<file path="src/rtl/ula_issue.sv">
// ula_issue: registered RV32I ALU-op decode feeding a two-entry skid buffer.
// Each accepted instruction is decoded into an ALU op code plus two operands
// and queued in order: main drives the outputs, skid absorbs one extra entry
// when the ALU stage stalls.  in_ready comes straight from a flop, so
// out_ready never reaches it combinationally.
//
// state     | meaning
// ----------+-----------------------------------------------
// ST_EMPTY  | no entry held, out_valid low
// ST_MAIN   | main holds the entry on the outputs, skid empty
// ST_BOTH   | main and skid both hold entries, in_ready low
module ula_issue (
    input  logic        clk,
    input  logic        rst,
    input  logic        in_valid,
    output logic        in_ready,
    input  logic [31:0] instr,
    input  logic [31:0] rs1_val,
    input  logic [31:0] rs2_val,
    input  logic [31:0] pc,
    output logic        out_valid,
    input  logic        out_ready,
    output logic [31:0] data1_in,
    output logic [31:0] data2_in,
    output logic [3:0]  select_ula,
    output logic        illegal,
    input  logic        flush
);

    localparam logic [3:0] OP_NONE = 4'b0000;
    localparam logic [3:0] OP_ADD  = 4'b0001;
    localparam logic [3:0] OP_SUB  = 4'b0010;
    localparam logic [3:0] OP_SLL  = 4'b0011;
    localparam logic [3:0] OP_SLT  = 4'b0100;
    localparam logic [3:0] OP_SLTU = 4'b0101;
    localparam logic [3:0] OP_SRL  = 4'b0110;
    localparam logic [3:0] OP_SRA  = 4'b0111;
    localparam logic [3:0] OP_XOR  = 4'b1000;
    localparam logic [3:0] OP_OR   = 4'b1001;
    localparam logic [3:0] OP_AND  = 4'b1010;

    localparam logic [6:0] OPC_OP     = 7'b0110011;
    localparam logic [6:0] OPC_OP_IMM = 7'b0010011;
    localparam logic [6:0] OPC_LUI    = 7'b0110111;
    localparam logic [6:0] OPC_AUIPC  = 7'b0010111;

    localparam logic [6:0] F7_BASE = 7'h00;
    localparam logic [6:0] F7_ALT  = 7'h20;

    typedef enum logic [1:0] {
        ST_EMPTY = 2'd0,
        ST_MAIN  = 2'd1,
        ST_BOTH  = 2'd2
    } occ_t;

    occ_t state;
    occ_t state_nxt;

    // Decoded view of the instruction currently offered upstream
    logic [3:0]  dec_sel;
    logic [31:0] dec_d1;
    logic [31:0] dec_d2;
    logic        dec_ill;

    // Held entries
    logic [3:0]  main_sel;
    logic [31:0] main_d1;
    logic [31:0] main_d2;
    logic        main_ill;
    logic [3:0]  skid_sel;
    logic [31:0] skid_d1;
    logic [31:0] skid_d2;
    logic        skid_ill;

    // Datapath steering chosen by the occupancy FSM
    logic accept;
    logic take;
    logic load_main_dec;
    logic load_main_skid;
    logic load_skid_dec;
    logic clear_main;
    logic ready_nxt;

    logic [6:0] opcode;
    logic [2:0] funct3;
    logic [6:0] funct7;
    logic [31:0] imm_i;
    logic [31:0] imm_u;
    logic [31:0] shamt;
    logic        unused_rd;

    assign opcode    = instr[6:0];
    assign funct3    = instr[14:12];
    assign funct7    = instr[31:25];
    assign imm_i     = {{20{instr[31]}}, instr[31:20]};
    assign imm_u     = {instr[31:12], 12'b0};
    assign shamt     = {27'b0, instr[24:20]};
    assign unused_rd = ^instr[11:7];

    // Shared funct3 -> op table for register and immediate forms
    function automatic logic [3:0] f3_to_op(input logic [2:0] f3);
        logic [3:0] op;
        case (f3)
            3'b000:  op = OP_ADD;
            3'b001:  op = OP_SLL;
            3'b010:  op = OP_SLT;
            3'b011:  op = OP_SLTU;
            3'b100:  op = OP_XOR;
            3'b101:  op = OP_SRL;
            3'b110:  op = OP_OR;
            default: op = OP_AND;
        endcase
        return op;
    endfunction

    // Instruction decode; anything undecodable becomes a zeroed illegal entry
    always_comb begin
        dec_sel = OP_NONE;
        dec_d1  = 32'b0;
        dec_d2  = 32'b0;
        dec_ill = 1'b0;
        case (opcode)
            OPC_OP: begin
                dec_d1 = rs1_val;
                dec_d2 = rs2_val;
                if (funct7 == F7_BASE) begin
                    dec_sel = f3_to_op(funct3);
                end else if (funct7 == F7_ALT && funct3 == 3'b000) begin
                    dec_sel = OP_SUB;
                end else if (funct7 == F7_ALT && funct3 == 3'b101) begin
                    dec_sel = OP_SRA;
                end else begin
                    dec_ill = 1'b1;
                end
            end
            OPC_OP_IMM: begin
                dec_d1 = rs1_val;
                dec_d2 = imm_i;
                if (funct3 == 3'b001) begin
                    dec_d2  = shamt;
                    dec_sel = OP_SLL;
                    dec_ill = (funct7 != F7_BASE);
                end else if (funct3 == 3'b101) begin
                    dec_d2 = shamt;
                    if (funct7 == F7_BASE) begin
                        dec_sel = OP_SRL;
                    end else if (funct7 == F7_ALT) begin
                        dec_sel = OP_SRA;
                    end else begin
                        dec_ill = 1'b1;
                    end
                end else begin
                    dec_sel = f3_to_op(funct3);
                end
            end
            OPC_LUI: begin
                dec_sel = OP_ADD;
                dec_d2  = imm_u;
            end
            OPC_AUIPC: begin
                dec_sel = OP_ADD;
                dec_d1  = pc;
                dec_d2  = imm_u;
            end
            default: begin
                dec_ill = 1'b1;
            end
        endcase
        if (dec_ill) begin
            dec_sel = OP_NONE;
            dec_d1  = 32'b0;
            dec_d2  = 32'b0;
        end
    end

    assign out_valid  = (state != ST_EMPTY);
    assign select_ula = main_sel;
    assign data1_in   = main_d1;
    assign data2_in   = main_d2;
    assign illegal    = main_ill;

    assign accept = in_valid & in_ready;
    assign take   = out_valid & out_ready;

    // Occupancy next-state and datapath steering; flush overrides everything
    always_comb begin
        state_nxt      = state;
        load_main_dec  = 1'b0;
        load_main_skid = 1'b0;
        load_skid_dec  = 1'b0;
        clear_main     = 1'b0;
        if (flush) begin
            state_nxt  = ST_EMPTY;
            clear_main = 1'b1;
        end else begin
            case (state)
                ST_EMPTY: begin
                    if (accept) begin
                        load_main_dec = 1'b1;
                        state_nxt     = ST_MAIN;
                    end
                end
                ST_MAIN: begin
                    if (accept && take) begin
                        load_main_dec = 1'b1;
                    end else if (take) begin
                        clear_main = 1'b1;
                        state_nxt  = ST_EMPTY;
                    end else if (accept) begin
                        load_skid_dec = 1'b1;
                        state_nxt     = ST_BOTH;
                    end
                end
                ST_BOTH: begin
                    if (take) begin
                        load_main_skid = 1'b1;
                        state_nxt      = ST_MAIN;
                    end
                end
                default: begin
                    state_nxt  = ST_EMPTY;
                    clear_main = 1'b1;
                end
            endcase
        end
        ready_nxt = (state_nxt != ST_BOTH);
    end

    // Occupancy state and registered in_ready (held low through reset)
    always_ff @(posedge clk or posedge rst) begin
        if (rst) begin
            state    <= ST_EMPTY;
            in_ready <= 1'b0;
        end else begin
            state    <= state_nxt;
            in_ready <= ready_nxt;
        end
    end

    // Main entry: loaded from decode or promoted from skid, zeroed when empty
    always_ff @(posedge clk or posedge rst) begin
        if (rst) begin
            main_sel <= OP_NONE;
            main_d1  <= 32'b0;
            main_d2  <= 32'b0;
            main_ill <= 1'b0;
        end else if (clear_main) begin
            main_sel <= OP_NONE;
            main_d1  <= 32'b0;
            main_d2  <= 32'b0;
            main_ill <= 1'b0;
        end else if (load_main_skid) begin
            main_sel <= skid_sel;
            main_d1  <= skid_d1;
            main_d2  <= skid_d2;
            main_ill <= skid_ill;
        end else if (load_main_dec) begin
            main_sel <= dec_sel;
            main_d1  <= dec_d1;
            main_d2  <= dec_d2;
            main_ill <= dec_ill;
        end
    end

    // Skid entry: captures a new decode while main is stalled
    always_ff @(posedge clk or posedge rst) begin
        if (rst) begin
            skid_sel <= OP_NONE;
            skid_d1  <= 32'b0;
            skid_d2  <= 32'b0;
            skid_ill <= 1'b0;
        end else if (load_skid_dec) begin
            skid_sel <= dec_sel;
            skid_d1  <= dec_d1;
            skid_d2  <= dec_d2;
            skid_ill <= dec_ill;
        end
    end

endmodule

</file>
<file path="config.mk">
export PLATFORM = ihp-sg13g2
export DESIGN_NAME = ula_issue
export DESIGN_NICKNAME = d
export VERILOG_FILES = /design/src/rtl/ula_issue.sv
export SDC_FILE = /design/constraint.sdc
export NUM_CORES = 1
export LEC_CHECK = 0
export BUFFER_PORTS_ARGS = -buffer_cell sg13g2_buf_4
export CORE_UTILIZATION = 30
export CTS_CLUSTER_DIAMETER = 150
export CTS_CLUSTER_SIZE = 5
export DETAILED_ROUTE_END_ITERATION = 6
export GPL_ROUTABILITY_DRIVEN = 1
export HOLD_SLACK_MARGIN = 0.15
export PLACE_DENSITY = 0.59
export SKIP_LAST_GASP = 1
export SYNTH_ARGS = -nofsm -noshare
export SYNTH_HDL_FRONTEND = slang
export SYNTH_SLANG_ARGS = --single-unit
</file>
<file path="constraint.sdc">
create_clock -name clk -period 3.2 [get_ports clk]
set_input_delay 0.64 -clock clk [delete_from_list [all_inputs] [get_ports clk]]
set_output_delay 0.64 -clock clk [all_outputs]
set_load 0.05 [all_outputs]
</file>
Word level (Yosys, flattened, before mapping)
Cells that the tools add are included.
{ "op_classes": {"n_eq_ne": 14, "mux": 58, "bitwise": 2, "reduce_logical": 12} }
{ "op_table": {"columns": ["operator", "count"], "rows": [
  ["32-bit two-way mux", 10],
  ["32-bit case mux with 3 select lines", 1],
  ["32-bit case mux with 2 select lines", 1],
  ["4-bit two-way mux", 7],
  ["4-bit case mux with 7 select lines", 1],
  ["1-bit two-way mux", 22],
  ["7-bit by 6-bit == test with 1-bit output, second input constant", 3],
  ["4-bit case mux with 5 select lines", 1],
  ["7-bit by 5-bit == test with 1-bit output, second input constant", 2],
  ["2-bit two-way mux", 6],
  ["3-bit two-way mux", 4],
  ["4-bit case mux with 3 select lines", 1],
  ["3-bit == test, second input constant", 3],
  ["7-bit logical NOT", 1],
  ["7-bit nonzero test", 1],
  ["3-bit by 2-bit == test with 1-bit output, second input constant", 2],
  ["2-bit case mux with 3 select lines", 1],
  ["2-bit OR reduction", 3],
  ["1-bit case mux with 2 select lines", 2],
  ["3-bit by 1-bit == test with 1-bit output, second input constant", 1],
  ["1-bit logical AND", 3],
  ["3-bit logical NOT", 1],
  ["1-bit case mux with 3 select lines", 1],
  ["3-bit nonzero test", 1],
  ["other kinds (6)", 7]
]} }
{ "word_totals": {"regBits": 141, "input_bits": 133, "output_inout_bits": 71, "elab_cells": 96} }

Depth between registers and ports, before layout
Gate-level depths: netlist of the first run.
{ "logic_depth": {"depth_word": 10, "ltp_mapped": 10} }

Worst setup path after synthesis of the first run
OpenSTA, ideal clock, no wires.
{ "synth_timing": {"path_kind": "input port to flip-flop", "from": "in instr[14]", "to": "reg main_d1[30] (netlist: data1_in[30])", "arrival_time_ns": 1.457, "slack_ns": 1.615, "path_stages": 9, "n_path_buf": 4, "cell_sequence": "buf_4 xnor2_1 a21o_1 and3_1 buf_4 nand2_2 buf_8 buf_8 o21ai_1"} }
{ "synth_via": {"elab_chain_cells": 10, "word_cells_on_any_way": 15} }
{ "synth_lines": {"columns": ["item", "line", "rtl"], "rows": [
  ["from (decl)", "17", "input logic [31:0] instr,"],
  ["3-bit == test", "130, 143", null],
  ["1-bit logical AND", "130", "end else if (funct7 == F7_ALT && funct3 == 3'b101) begin"],
  ["1-bit two-way mux", "130", null],
  ["1-bit two-way mux", "128", "end else if (funct7 == F7_ALT && funct3 == 3'b000) begin"],
  ["1-bit two-way mux", "126", "if (funct7 == F7_BASE) begin"],
  ["1-bit case mux with 3 select lines *", "122", "case (opcode)"],
  ["32-bit two-way mux *", "169", "if (dec_ill) begin"],
  ["32-bit two-way mux *", "257", "end else if (load_main_dec) begin"],
  ["32-bit two-way mux *", "252", "end else if (load_main_skid) begin"],
  ["32-bit two-way mux *", "247", "end else if (clear_main) begin"],
  ["to (signal assigned)", "254", "main_d1 <= skid_d1;"],
  ["to (decl)", "67", "logic [31:0] main_d1;"]
]} }
Every way passes the cells marked *; elsewhere a longest branch is shown, timed or not. The select of a mux whose other input is x is not followed.
A chain may end at the register's enable or synchronous reset.

Worst setup path in the final report of the first run
{ "layout_timing": {"from": "in instr[31]", "to": "reg main_d1[18] (netlist: data1_in[18])"} }
{ "layout_via": {"elab_chain_cells": 10, "word_cells_on_any_way": 17} }
{ "layout_lines": {"columns": ["item", "line"], "rows": [
  ["7-bit by 6-bit == test with 1-bit output", "128, 130, 147"],
  ["1-bit two-way mux or 1-bit logical AND (tied branches)", "147, 130"],
  ["1-bit two-way mux, on equally long branches", "145, 130"],
  ["1-bit two-way mux, on equally long branches", "143, 128"],
  ["1-bit two-way mux, on equally long branches", "139, 126"],
  ["1-bit case mux with 3 select lines *", "122"],
  ["32-bit two-way mux *", "169"],
  ["32-bit two-way mux *", "257"],
  ["32-bit two-way mux *", "252"],
  ["32-bit two-way mux *", "247"]
]} }
Marks and branches as above.

==> flow_metrics.py, run 1 <==
metrics = {
    "status": {
        "status": "finished, violations left",
        "failed_checks": "max-fanout violations",
    },
    "yosys": {
        "synthDistinctLibCells": 32,
        "synthTopCellsByCount": "nand2_1 (180), dfrbpq_1 (141), o21ai_1 (118)",
        "ys_top_cells_by_area": "dfrbpq_1 (48%), nand2_1 (9.2%), o21ai_1 (7.5%), a22oi_1 (5.8%), a21o_1 (4.0%)",
        "syn_area_per_cell_sq_um": 15.5,
        "synth_top_cell_area_share_pct": 48.4,
        "netlist.top_cell.by_area": "dfrbpq_1",
        "syn_nets": 1053,
        "synth_ff_type": "dfrbpq_1",
        "synth.most_common_cell": "nand2_1",
        "ys_warn_count": 1,
        "ys_seq_area_share_pct": 48.4,
        "ys_ff_latch": 141,
        "synth_area_sq_um": 14300,
        "syn_inst": 920,
    },
    "routing": {
        "firstDrtPassIters": 6,
        "routed_wl_um": 39300,
        "drt-initial-drc-count": 390,
        "post_drt_wl_per_cell_um": 32.0,
        "viasPerCell": 6.28,
        "postRouteAntennaNets": 0,
        "drcViolationCount": 0,
        "vias": 7717,
    },
    "cts": {
        "cts-buffers-inserted": 49,
        "clockBufferDepth": 3,
        "cts_tree": "done",
        "cts_sinks": 141,
        "cts_hold_buf": 0,
        "clockRootBuffer": "buf_8",
        "insertion_delay_ns": 0.37,
        "postCtsSetupBuffers": 0,
        "htreeDepth": 5,
        "path_clk_slew_ns": 0.03,
        "cts.repair.resized": 0,
    },
    "timing": {
        "final.setup.tns_ns": 0,
        "min_period_over_period_pct": 66.5,
        "setup_viol": 0,
        "max_freq_mhz": 470,
        "drv_slew": 0,
        "hold_violations": 0,
        "drv_fanout": 1,
        "fin_worst_skew_ns": 0.00590,
        "relSlewSlack_pct": 86.4,
        "max_slew.worst_pin.slew_ns": 0.341,
        "rsz0062_at_grt": "no",
        "period_needed_ns": 2.13,
    },
    "flow_run": {
        "maxCapViolCount": 0,
    },
    "critical_path": {
        "crit_path_start": "instr[31]",
        "timing.rr.end": "data1_in[18]",
        "crit_type": "primary input to register",
        "crit_end": "data1_in[18]",
        "crit_fanout": 8,
        "reg2reg_depth": 7,
        "cp_data_required_time_ns": 3.44,
        "arrival_ns": 2.37,
        "worstSetupStartpointType": "primary input",
        "crit_path_end_kind": "register",
        "r2r-start": "state[1]",
        "ff2ff_setup_slack_ns": 1.39,
    },
    "floorplanning": {
        "initial_utilization_pct": 30.5,
        "core_sq_um": 46800,
        "well_tap_count": 0,
        "die_x_um": 253,
        "die_y_um": 253,
        "die-area_sq_um": 64100,
        "num_rows": 57,
        "ios": 204,
    },
    "grt": {
        "antenna_found_initial": 0,
        "grt_pass1_wl_um": 59100,
        "grt_pass1_vias": 8170,
        "grt_overflow": 0,
        "grt_max_degree": 17,
        "grt_use_total_pct": 8.04,
    },
    "cells_and_area": {
        "drive_gt1_share_pct": 20.9,
        "final_cells": 1228,
        "diodes": 0,
        "multi_input_area_sq_um": 6150,
        "fill_cells": 2995,
        "register_area_sq_um": 6910,
        "finalNetCount": 1350,
        "syn2layout_area_growth_pct": 30.9,
    },
    "power": {
        "p_comb_share_pct": 6.9,
        "powerDensity_nw_per_um2": 263,
        "internal_power_mw": 4.06,
        "power.switching_uw": 856,
        "p_leak_nw": 1880,
        "irDropWorstVdd_uv": 5350,
        "p_sw_share_pct": 17.4,
        "p_clk_share_pct": 43.8,
        "power_frac_seq_pct": 49.3,
    },
    "hold_path": {
        "min_path_type": "register to register",
        "whs_path_depth": 2,
    },
    "placed_design": {
        "gp_congestion": 0.569,
        "placedCellCount": 1166,
        "place_hpwl_um": 31400,
        "portBuffers": 198,
    },
}
power groups by stage:
| stage | logic (mW) | clock network [mW] | registers, mW |
|---|---|---|---|
| floorplan | 0.168 | 0 | 2.46 |
| global placement | 0.336 | 0 | 2.44 |
| detailed placement | 0.338 | 0 | 2.44 |
| CTS | 0.340 | 2.17 | 2.42 |
| global route | 0.371 | 2.26 | 2.42 |
| finish | 0.339 | 2.15 | 2.42 |
flip-flops by register name, summed over array words and instances (netlist names):
name,count
data1_in,32
data2_in,32
illegal,1
in_ready,1
select_ula,4
skid_d1,32
skid_d2,32
skid_ill,1
skid_sel,4
state,2
worst max-delay path, stage by stage:
cell     delay (ns)
buf_4          0.07
nor4_2         0.26
and2_1         0.16
a21o_1         0.20
buf_1          0.22
nand2_2        0.19
buf_1          0.29
buf_1          0.21
o21ai_1        0.13
area by class of cell:
cell class | count | share of cell area [%]
clock inverters | 13 | 0.379
multi-input cells | 657 | 32.9
clock buffers | 49 | 8.05
repair buffers | 332 | 20.6
inverters | 36 | 1.06
flip-flops and latches | 141 | 37.0
layer usage:
layer	global-route usage [%]	vias up	routed length [um]
Metal5	0	-	0
Metal4	0.337	0	943
Metal3	14.1	139	19300
Metal2	18.2	3627	19100
Metal1	-	3951	-
worst min-delay path by stage:
stage,startpoint,endpoint
after floorplan,skid_d1[28],skid_d1[28]
after global placement,skid_d1[14],skid_d1[14]
after detailed placement,skid_d1[15],skid_d1[15]
after CTS,skid_d1[15],skid_d1[15]
after global routing,skid_d2[16],skid_d2[16]
final,skid_d1[15],skid_d1[15]
placed cells by master, fill, tap and decap left out:
cell type | netlist | routed
nand3b_1 | 3 | 3
nand2_2 | 2 | 2
and2_1 | 3 | 3
or2_1 | 36 | 36
nor3_1 | 20 | 20
a21oi_1 | 45 | 45
nor2b_2 | 1 | 1
inv_1 | 36 | 48
a221oi_1 | 18 | 18
nor3_2 | 1 | 1
o21ai_1 | 118 | 118
or3_1 | 3 | 3
nand3_1 | 5 | 5
nor4_2 | 1 | 1
buf_16 | 0 | 16
buf_1 | 39 | 133
and3_1 | 1 | 1
dfrbpq_1 | 141 | 141
buf_8 | 17 | 33
buf_4 | 11 | 199
inv_2 | 0 | 1
nor2_2 | 1 | 1
nor2_1 | 17 | 17
a22oi_1 | 76 | 76
nand2_1 | 180 | 180
nand2b_1 | 8 | 8
nand4_1 | 22 | 22
xnor2_1 | 3 | 3
nor2b_1 | 33 | 33
a21o_1 | 45 | 45
a21oi_2 | 2 | 2
nor4_1 | 12 | 12
or4_1 | 1 | 1
cell families (layout without fill, tap and decap cells):
| family | count (synthesis) | after routing | share of synthesized area, % |
|---|---|---|---|
| xor+xnor | 3 | 3 | 0.305 |
| compound gates | 304 | 304 | 22.2 |
| buf+inv | 122 | 430 | 8.50 |
| simple gates | 350 | 350 | 20.6 |
| flops | 141 | 141 | 48.4 |
stage by stage:
step	hold slack, ns	power (mW)	setup WS (ns)	util, %	instance area (sq um)
finish	0.278	4.91	1.07	39.9	18700
global route	0.298	5.06	0.965	39.9	18700
CTS	0.282	4.94	1.11	39.9	18700
detailed placement	0.275	2.78	0.723	36.5	17100
global placement	0.270	2.78	0.744	36.5	17100
floorplan	0.261	2.62	1.12	-	14300
Power figures use the tool's default switching activity.
==> inputs of run 2 (changes only) <==
- PLACE_DENSITY: 0.59 -> 0.57
- clock period: 3.2 -> 2.1 ns (I/O delays scaled with it)
==> run 2 against run 1 <==
The run still ends with max-fanout violations unresolved. Non-clock buffer count up 17. Largest cell class unchanged. Die area unchanged. Wire length up 0.70%. Sequential share of layout area down 0.41 points. Worst setup slack worse by 0.51 ns.
==> flow_metrics.py, run 2 (synthesis gave the netlist of run 1 again) <==
metrics = {
    "routing": {
        "post_drt_wl_per_cell_um": 31.8,
        "postRouteAntennaNets": 0,
        "drcViolationCount": 0,
        "routed_wl_um": 39600,
        "firstDrtPassIters": 4,
        "viasPerCell": 6.17,
        "vias": 7677,
        "drt-initial-drc-count": 409,
    },
    "power": {
        "powerDensity_nw_per_um2": 396,
        "irDropWorstVdd_uv": 8260,
        "p_leak_nw": 1870,
    },
    "placed_design": {
        "gp_congestion": 0.563,
        "placedCellCount": 1183,
        "place_hpwl_um": 31600,
        "portBuffers": 198,
        "dpl-instance-area_sq_um": 17300,
    },
    "flow_run": {
        "maxCapViolCount": 0,
    },
    "floorplanning": {
        "die_y_um": 253,
        "core_sq_um": 46800,
        "initial_utilization_pct": 30.5,
        "num_rows": 57,
        "die_x_um": 253,
        "well_tap_count": 0,
        "ios": 204,
        "die-area_sq_um": 64100,
    },
    "cells_and_area": {
        "final_common_cell": "buf_4",
        "design_area_sq_um": 18900,
        "final_cell_mix": "buf_4 (201), nand2_1 (180), dfrbpq_1 (141)",
        "diodes": 0,
        "drive_gt1_share_pct": 22.1,
        "finalNetCount": 1367,
        "syn2layout_area_growth_pct": 32.4,
        "fill_cells": 2956,
        "final_cells": 1245,
    },
    "critical_path": {
        "cp_data_required_time_ns": 2.34,
        "arrival_ns": 1.78,
        "cp_slowest_cell": "and3_1",
        "crit_buf_inv": 2,
        "ff2ff_setup_slack_ns": 0.56,
        "crit_type": "register to register",
        "timing.rr.end": "data1_in[9]",
        "cpPeakStageDelay_ns": 0.25,
        "worstSetupStartpointType": "register",
        "crit_fanout": 8,
        "r2r-start": "state[1]",
        "cp_top_family": "simple AND/OR/NAND/NOR gates",
        "crit_path_end_kind": "register",
        "reg2reg_depth": 7,
        "path_cells": "nand3b_1, o21ai_1, and3_1, nand2_2, buf_8, buf_1, o21ai_1",
        "cp_common_cell": "o21ai_1",
    },
    "timing": {
        "relSlewSlack_pct": 87.9,
        "min_period_over_period_pct": 73.4,
        "max_freq_mhz": 649,
        "drv_fanout": 1,
        "rsz0062_at_grt": "no",
        "drv_slew": 0,
        "period_needed_ns": 1.54,
        "setup_viol": 0,
        "final.setup.tns_ns": 0,
        "fin_worst_skew_ns": 0.0199,
        "hold_violations": 0,
        "max_slew.worst_pin.slew_ns": 0.305,
    },
    "cts": {
        "clockBufferDepth": 3,
        "path_clk_slew_ns": 0.02,
        "clockRootBuffer": "buf_8",
        "cts.repair.resized": 0,
        "cts_tree": "done",
        "cts-buffers-inserted": 49,
        "insertion_delay_ns": 0.38,
        "postCtsSetupBuffers": 0,
        "cts_hold_buf": 0,
        "htreeDepth": 5,
        "cts_sinks": 141,
    },
    "grt": {
        "grt_pass1_vias": 8179,
        "grt_use_total_pct": 8.12,
        "grt_max_degree": 17,
        "antenna_found_initial": 0,
        "grt_overflow": 0,
        "grt_pass1_wl_um": 59600,
    },
    "hold_path": {
        "min_from": "out_ready",
        "min_path_type": "primary input to register",
        "min_to": "state[1]",
        "whs_path_depth": 2,
    },
    "status": {
        "status": "finished, violations left",
        "failed_checks": "max-fanout violations",
    },
}
[run 2: changes by cell type in the layout (fill, tap and decap cells not counted), sizes merged]
cell / change
buf: +17
[run 2: area by class of cell]
| class | instances | area, sq um | area share, % |
|---|---|---|---|
| sequential | 141 | 6910 | 36.6 |
| multi-input combinational | 657 | 6150 | 32.6 |
| clock inverter | 13 | 70.8 | 0.374 |
| clock buffer | 49 | 1500 | 7.96 |
| inverter | 36 | 198 | 1.05 |
| timing repair buffer | 349 | 4060 | 21.5 |
[run 2: worst max-delay path by stage]
stage | depth (start not counted) | to | slack [ns] | startpoint
after CTS | 7 | data1_in[9] | 0.52 | state[1]
after global routing | 7 | data1_in[25] | 0.37 | state[1]
after floorplan | 1 | data1_in[0] | 0.24 | rst
after global placement | 8 | data1_in[19] | 0.17 | instr[31]
final | 7 | data1_in[9] | 0.56 | state[1]
after detailed placement | 8 | data1_in[9] | 0.16 | instr[31]
[run 2: per-stage QoR]
stage | power (mW) | hold slack [ns] | setup WS [ns] | utilization (%)
2_1_floorplan | 4.00 | 0.261 | 0.243 | -
3_3_place_gp | 4.25 | 0.271 | 0.172 | 37.0
3_5_place_dp | 4.25 | 0.276 | 0.155 | 37.0
4_1_cts | 7.52 | 0.210 | 0.515 | 40.3
5_1_grt | 7.71 | 0.166 | 0.370 | 40.3
6_report | 7.49 | 0.220 | 0.560 | 40.3
[run 2: metal layers]
layer	routed length, um	vias up	GRT usage (%)	share of wire (%)
Metal1	-	3986	-	-
Metal5	1	-	0	0.0025
Metal3	19400	124	14.1	49
Metal4	589	2	0	1.5
Metal2	19600	3565	18.7	49
[run 2: power breakdown]
| group | internal (mW) | total [mW] | switching [mW] |
|---|---|---|---|
| Combinational | 0.232 | 0.528 | 0.296 |
| Clock | 2.28 | 3.27 | 0.988 |
| Sequential | 3.68 | 3.69 | 0.0133 |
| Total | 6.19 | 7.49 | 1.30 |
==> inputs of run 3 (changes only) <==
- ABC_AREA: unset -> 1
- clock period: 2.1 -> 1.58 ns (I/O delays scaled with it)
==> run 3 against run 2 <==
The flow still finishes with violations (max-fanout violations). Sequential share of layout area is 2.6 points lower. Clock power is 34% higher. Sequential cell count stayed put. Combinational power is 69% higher. Utilization is 2.9 points higher. Power is 47% higher. Critical path depth is 4 higher. Worst setup slack worse by 0.42 ns. Critical path type is now primary input to register. Critical endpoint is now data2_in[3].
==> flow_metrics.py, run 3 <==
metrics = {
    "critical_path": {
        "crit_path_end_kind": "register",
        "cp_common_cell": "buf_4",
        "worstSetupStartpointType": "primary input",
        "crit_fanout": 8,
        "path_cells": "dlygate4sd3_1, buf_4, nor2_2, buf_1, inv_1, buf_4, buf_4, buf_1, nand2_1, nand2b_1, nand2_1",
        "ff2ff_setup_slack_ns": 0.15,
        "crit_path_start": "flush",
        "arrival_ns": 1.69,
        "cp_data_required_time_ns": 1.82,
        "cpPeakStageDelay_ns": 0.36,
        "cp_num_cells": 11,
        "reg2reg_depth": 14,
        "r2r-start": "state[1]",
        "crit_type": "primary input to register",
        "crit_buf_inv": 7,
        "cp_slowest_cell": "dlygate4sd3_1",
        "cp_top_family": "buffers and inverters",
        "crit_end": "data2_in[3]",
        "timing.rr.end": "data2_in[3]",
    },
    "routing": {
        "post_drt_wl_per_cell_um": 25.9,
        "firstDrtPassIters": 4,
        "vias": 7942,
        "drcViolationCount": 0,
        "routed_wl_um": 37800,
        "viasPerCell": 5.45,
        "drt-initial-drc-count": 325,
        "postRouteAntennaNets": 0,
    },
    "cells_and_area": {
        "diodes": 0,
        "utilization_pct": 43.3,
        "fill_cells": 2941,
        "drive_gt1_share_pct": 23.1,
        "syn2layout_area_growth_pct": 42.0,
        "final_cell_mix": "nand2_1 (302), buf_4 (214), buf_1 (146)",
        "finalNetCount": 1579,
        "final_common_cell": "nand2_1",
        "multi_input_area_sq_um": 6280,
        "register_area_sq_um": 6910,
    },
    "timing": {
        "period_needed_ns": 1.44,
        "hold_violations": 0,
        "max_freq_mhz": 692,
        "fin_worst_skew_ns": 0.00430,
        "min_period_over_period_pct": 91.4,
        "drv_slew": 0,
        "hold-worst-slack_ns": 0.184,
        "rsz0062_at_grt": "no",
        "relSlewSlack_pct": 90.5,
        "layout_setup_ws_ns": 0.136,
        "drv_fanout": 1,
        "setup_viol": 0,
        "max_slew.worst_pin.slew_ns": 0.238,
    },
    "cts": {
        "postCtsSetupBuffers": 0,
        "cts_tree": "done",
        "insertion_delay_ns": 0.37,
        "path_clk_slew_ns": 0.03,
        "cts-buffers-inserted": 49,
        "cts.repair.resized": 0,
        "htreeDepth": 5,
        "cts_sinks": 141,
        "clockBufferDepth": 3,
        "clockRootBuffer": "buf_8",
    },
    "yosys": {
        "ys_ff_latch": 141,
        "syn_area_per_cell_sq_um": 13.7,
        "synthDistinctLibCells": 22,
        "synth_ff_type": "dfrbpq_1",
        "synth_area_sq_um": 14300,
        "ys_top_cells_by_area": "dfrbpq_1 (48%), nand2_1 (15%), o21ai_1 (7.2%), nand3_1 (6.3%), a21oi_1 (4.6%)",
        "syn_nets": 1180,
        "ys_warn_count": 1,
        "synthTopCellsByCount": "nand2_1 (302), dfrbpq_1 (141), o21ai_1 (114)",
        "synth_top_cell_area_share_pct": 48.3,
        "synth.most_common_cell": "nand2_1",
        "ys_seq_area_share_pct": 48.3,
        "netlist.top_cell.by_area": "dfrbpq_1",
        "syn_inst": 1047,
    },
    "floorplanning": {
        "ios": 204,
        "initial_utilization_pct": 30.5,
        "die_y_um": 253,
        "die_x_um": 253,
        "num_rows": 57,
        "die-area_sq_um": 64200,
        "well_tap_count": 0,
        "core_sq_um": 47000,
    },
    "flow_run": {
        "maxCapViolCount": 0,
    },
    "grt": {
        "grt_use_total_pct": 7.79,
        "antenna_found_initial": 0,
        "grt_pass1_wl_um": 57500,
        "grt_pass1_vias": 8375,
        "grt_overflow": 0,
        "grt_max_degree": 17,
    },
    "status": {
        "status": "finished, violations left",
        "failed_checks": "max-fanout violations",
    },
    "placed_design": {
        "gp_congestion": 0.519,
        "post-place-ws_ns": -0.117,
        "portBuffers": 198,
        "place_hpwl_um": 30500,
    },
    "power": {
        "p_leak_nw": 1810,
        "powerDensity_nw_per_um2": 542,
        "irDropWorstVdd_uv": 12000,
        "p_total_mw": 11.0,
    },
    "hold_path": {
        "min_path_type": "primary input to asynchronous set/reset pin",
    },
}
==> run 3: cell types whose count changed after synthesis, moves of 29 or more <==
cell      delta
nand2_1    +122
nand3_1     +94
a22oi_1     -76
nor2_1      +71
nand2b_1    +58
a21o_1      -45
or2_1       -36
nor2b_1     -29
==> run 3: final cells by class <==
class | count | share of cell area [%]
Clock buffer | 49 | 7.40
Clock inverter | 13 | 0.348
Inverter | 66 | 1.81
Multi-Input combinational cell | 765 | 30.9
Sequential cell | 141 | 34.0
Timing Repair Buffer | 423 | 25.5
==> run 3: timing repair <==
item | 4_1_cts | 5_1_grt
hold buffers | 1 | 1
endpoints found under the setup margin | 0 | 0
hold endpoints to repair | 1 | 1
==> run 3: per-stage QoR <==
stage	std cells	setup TNS (ns)	area, sq um
final	1457	0	20300
after CTS	1456	0	20300
after floorplan	1047	0	14300
after global routing	1457	0	20300
after detailed placement	1393	-4.88	18700
after global placement	1389	-2.17	18700
==> run 3: worst min-delay path by stage <==
| stage | start | end | slack, ns | depth (start not counted) |
|---|---|---|---|---|
| 4_1_cts | out_ready | state[1] | 0.16 | 4 |
| 3_5_place_dp | data1_in[14] | data1_in[14] | 0.29 | 2 |
| 3_3_place_gp | data2_in[17] | data2_in[17] | 0.29 | 2 |
| 5_1_grt | rst | data1_in[24] | 0.15 | 2 |
| 6_report | rst | data1_in[24] | 0.18 | 2 |
| 2_1_floorplan | skid_sel[3] | skid_sel[3] | 0.28 | 2 |
==> run 3: where the power goes <==
part / internal [mW] / switching [mW] / total [mW]
Sequential: 5.55 / 0.181 / 5.73
Clock: 3.02 / 1.36 / 4.38
Combinational: 0.476 / 0.414 / 0.890
Total: 9.05 / 1.95 / 11.0
==> run 3: cells by family after synthesis <==
group | share of synthesized area, %
AOI/OAI and AO/OA | 11.9
xor gates and xnor gates | 0.101
buffers and inverters | 7.80
muxes | 0.254
and+or+nand+nor | 31.7
DFF | 48.3
==> run 3: metal layers <==
layer   wire (um)  track usage [%]
Metal2      20500             19.3
Metal3      16500             12.4
Metal4        766            0.189
Metal5          8                0
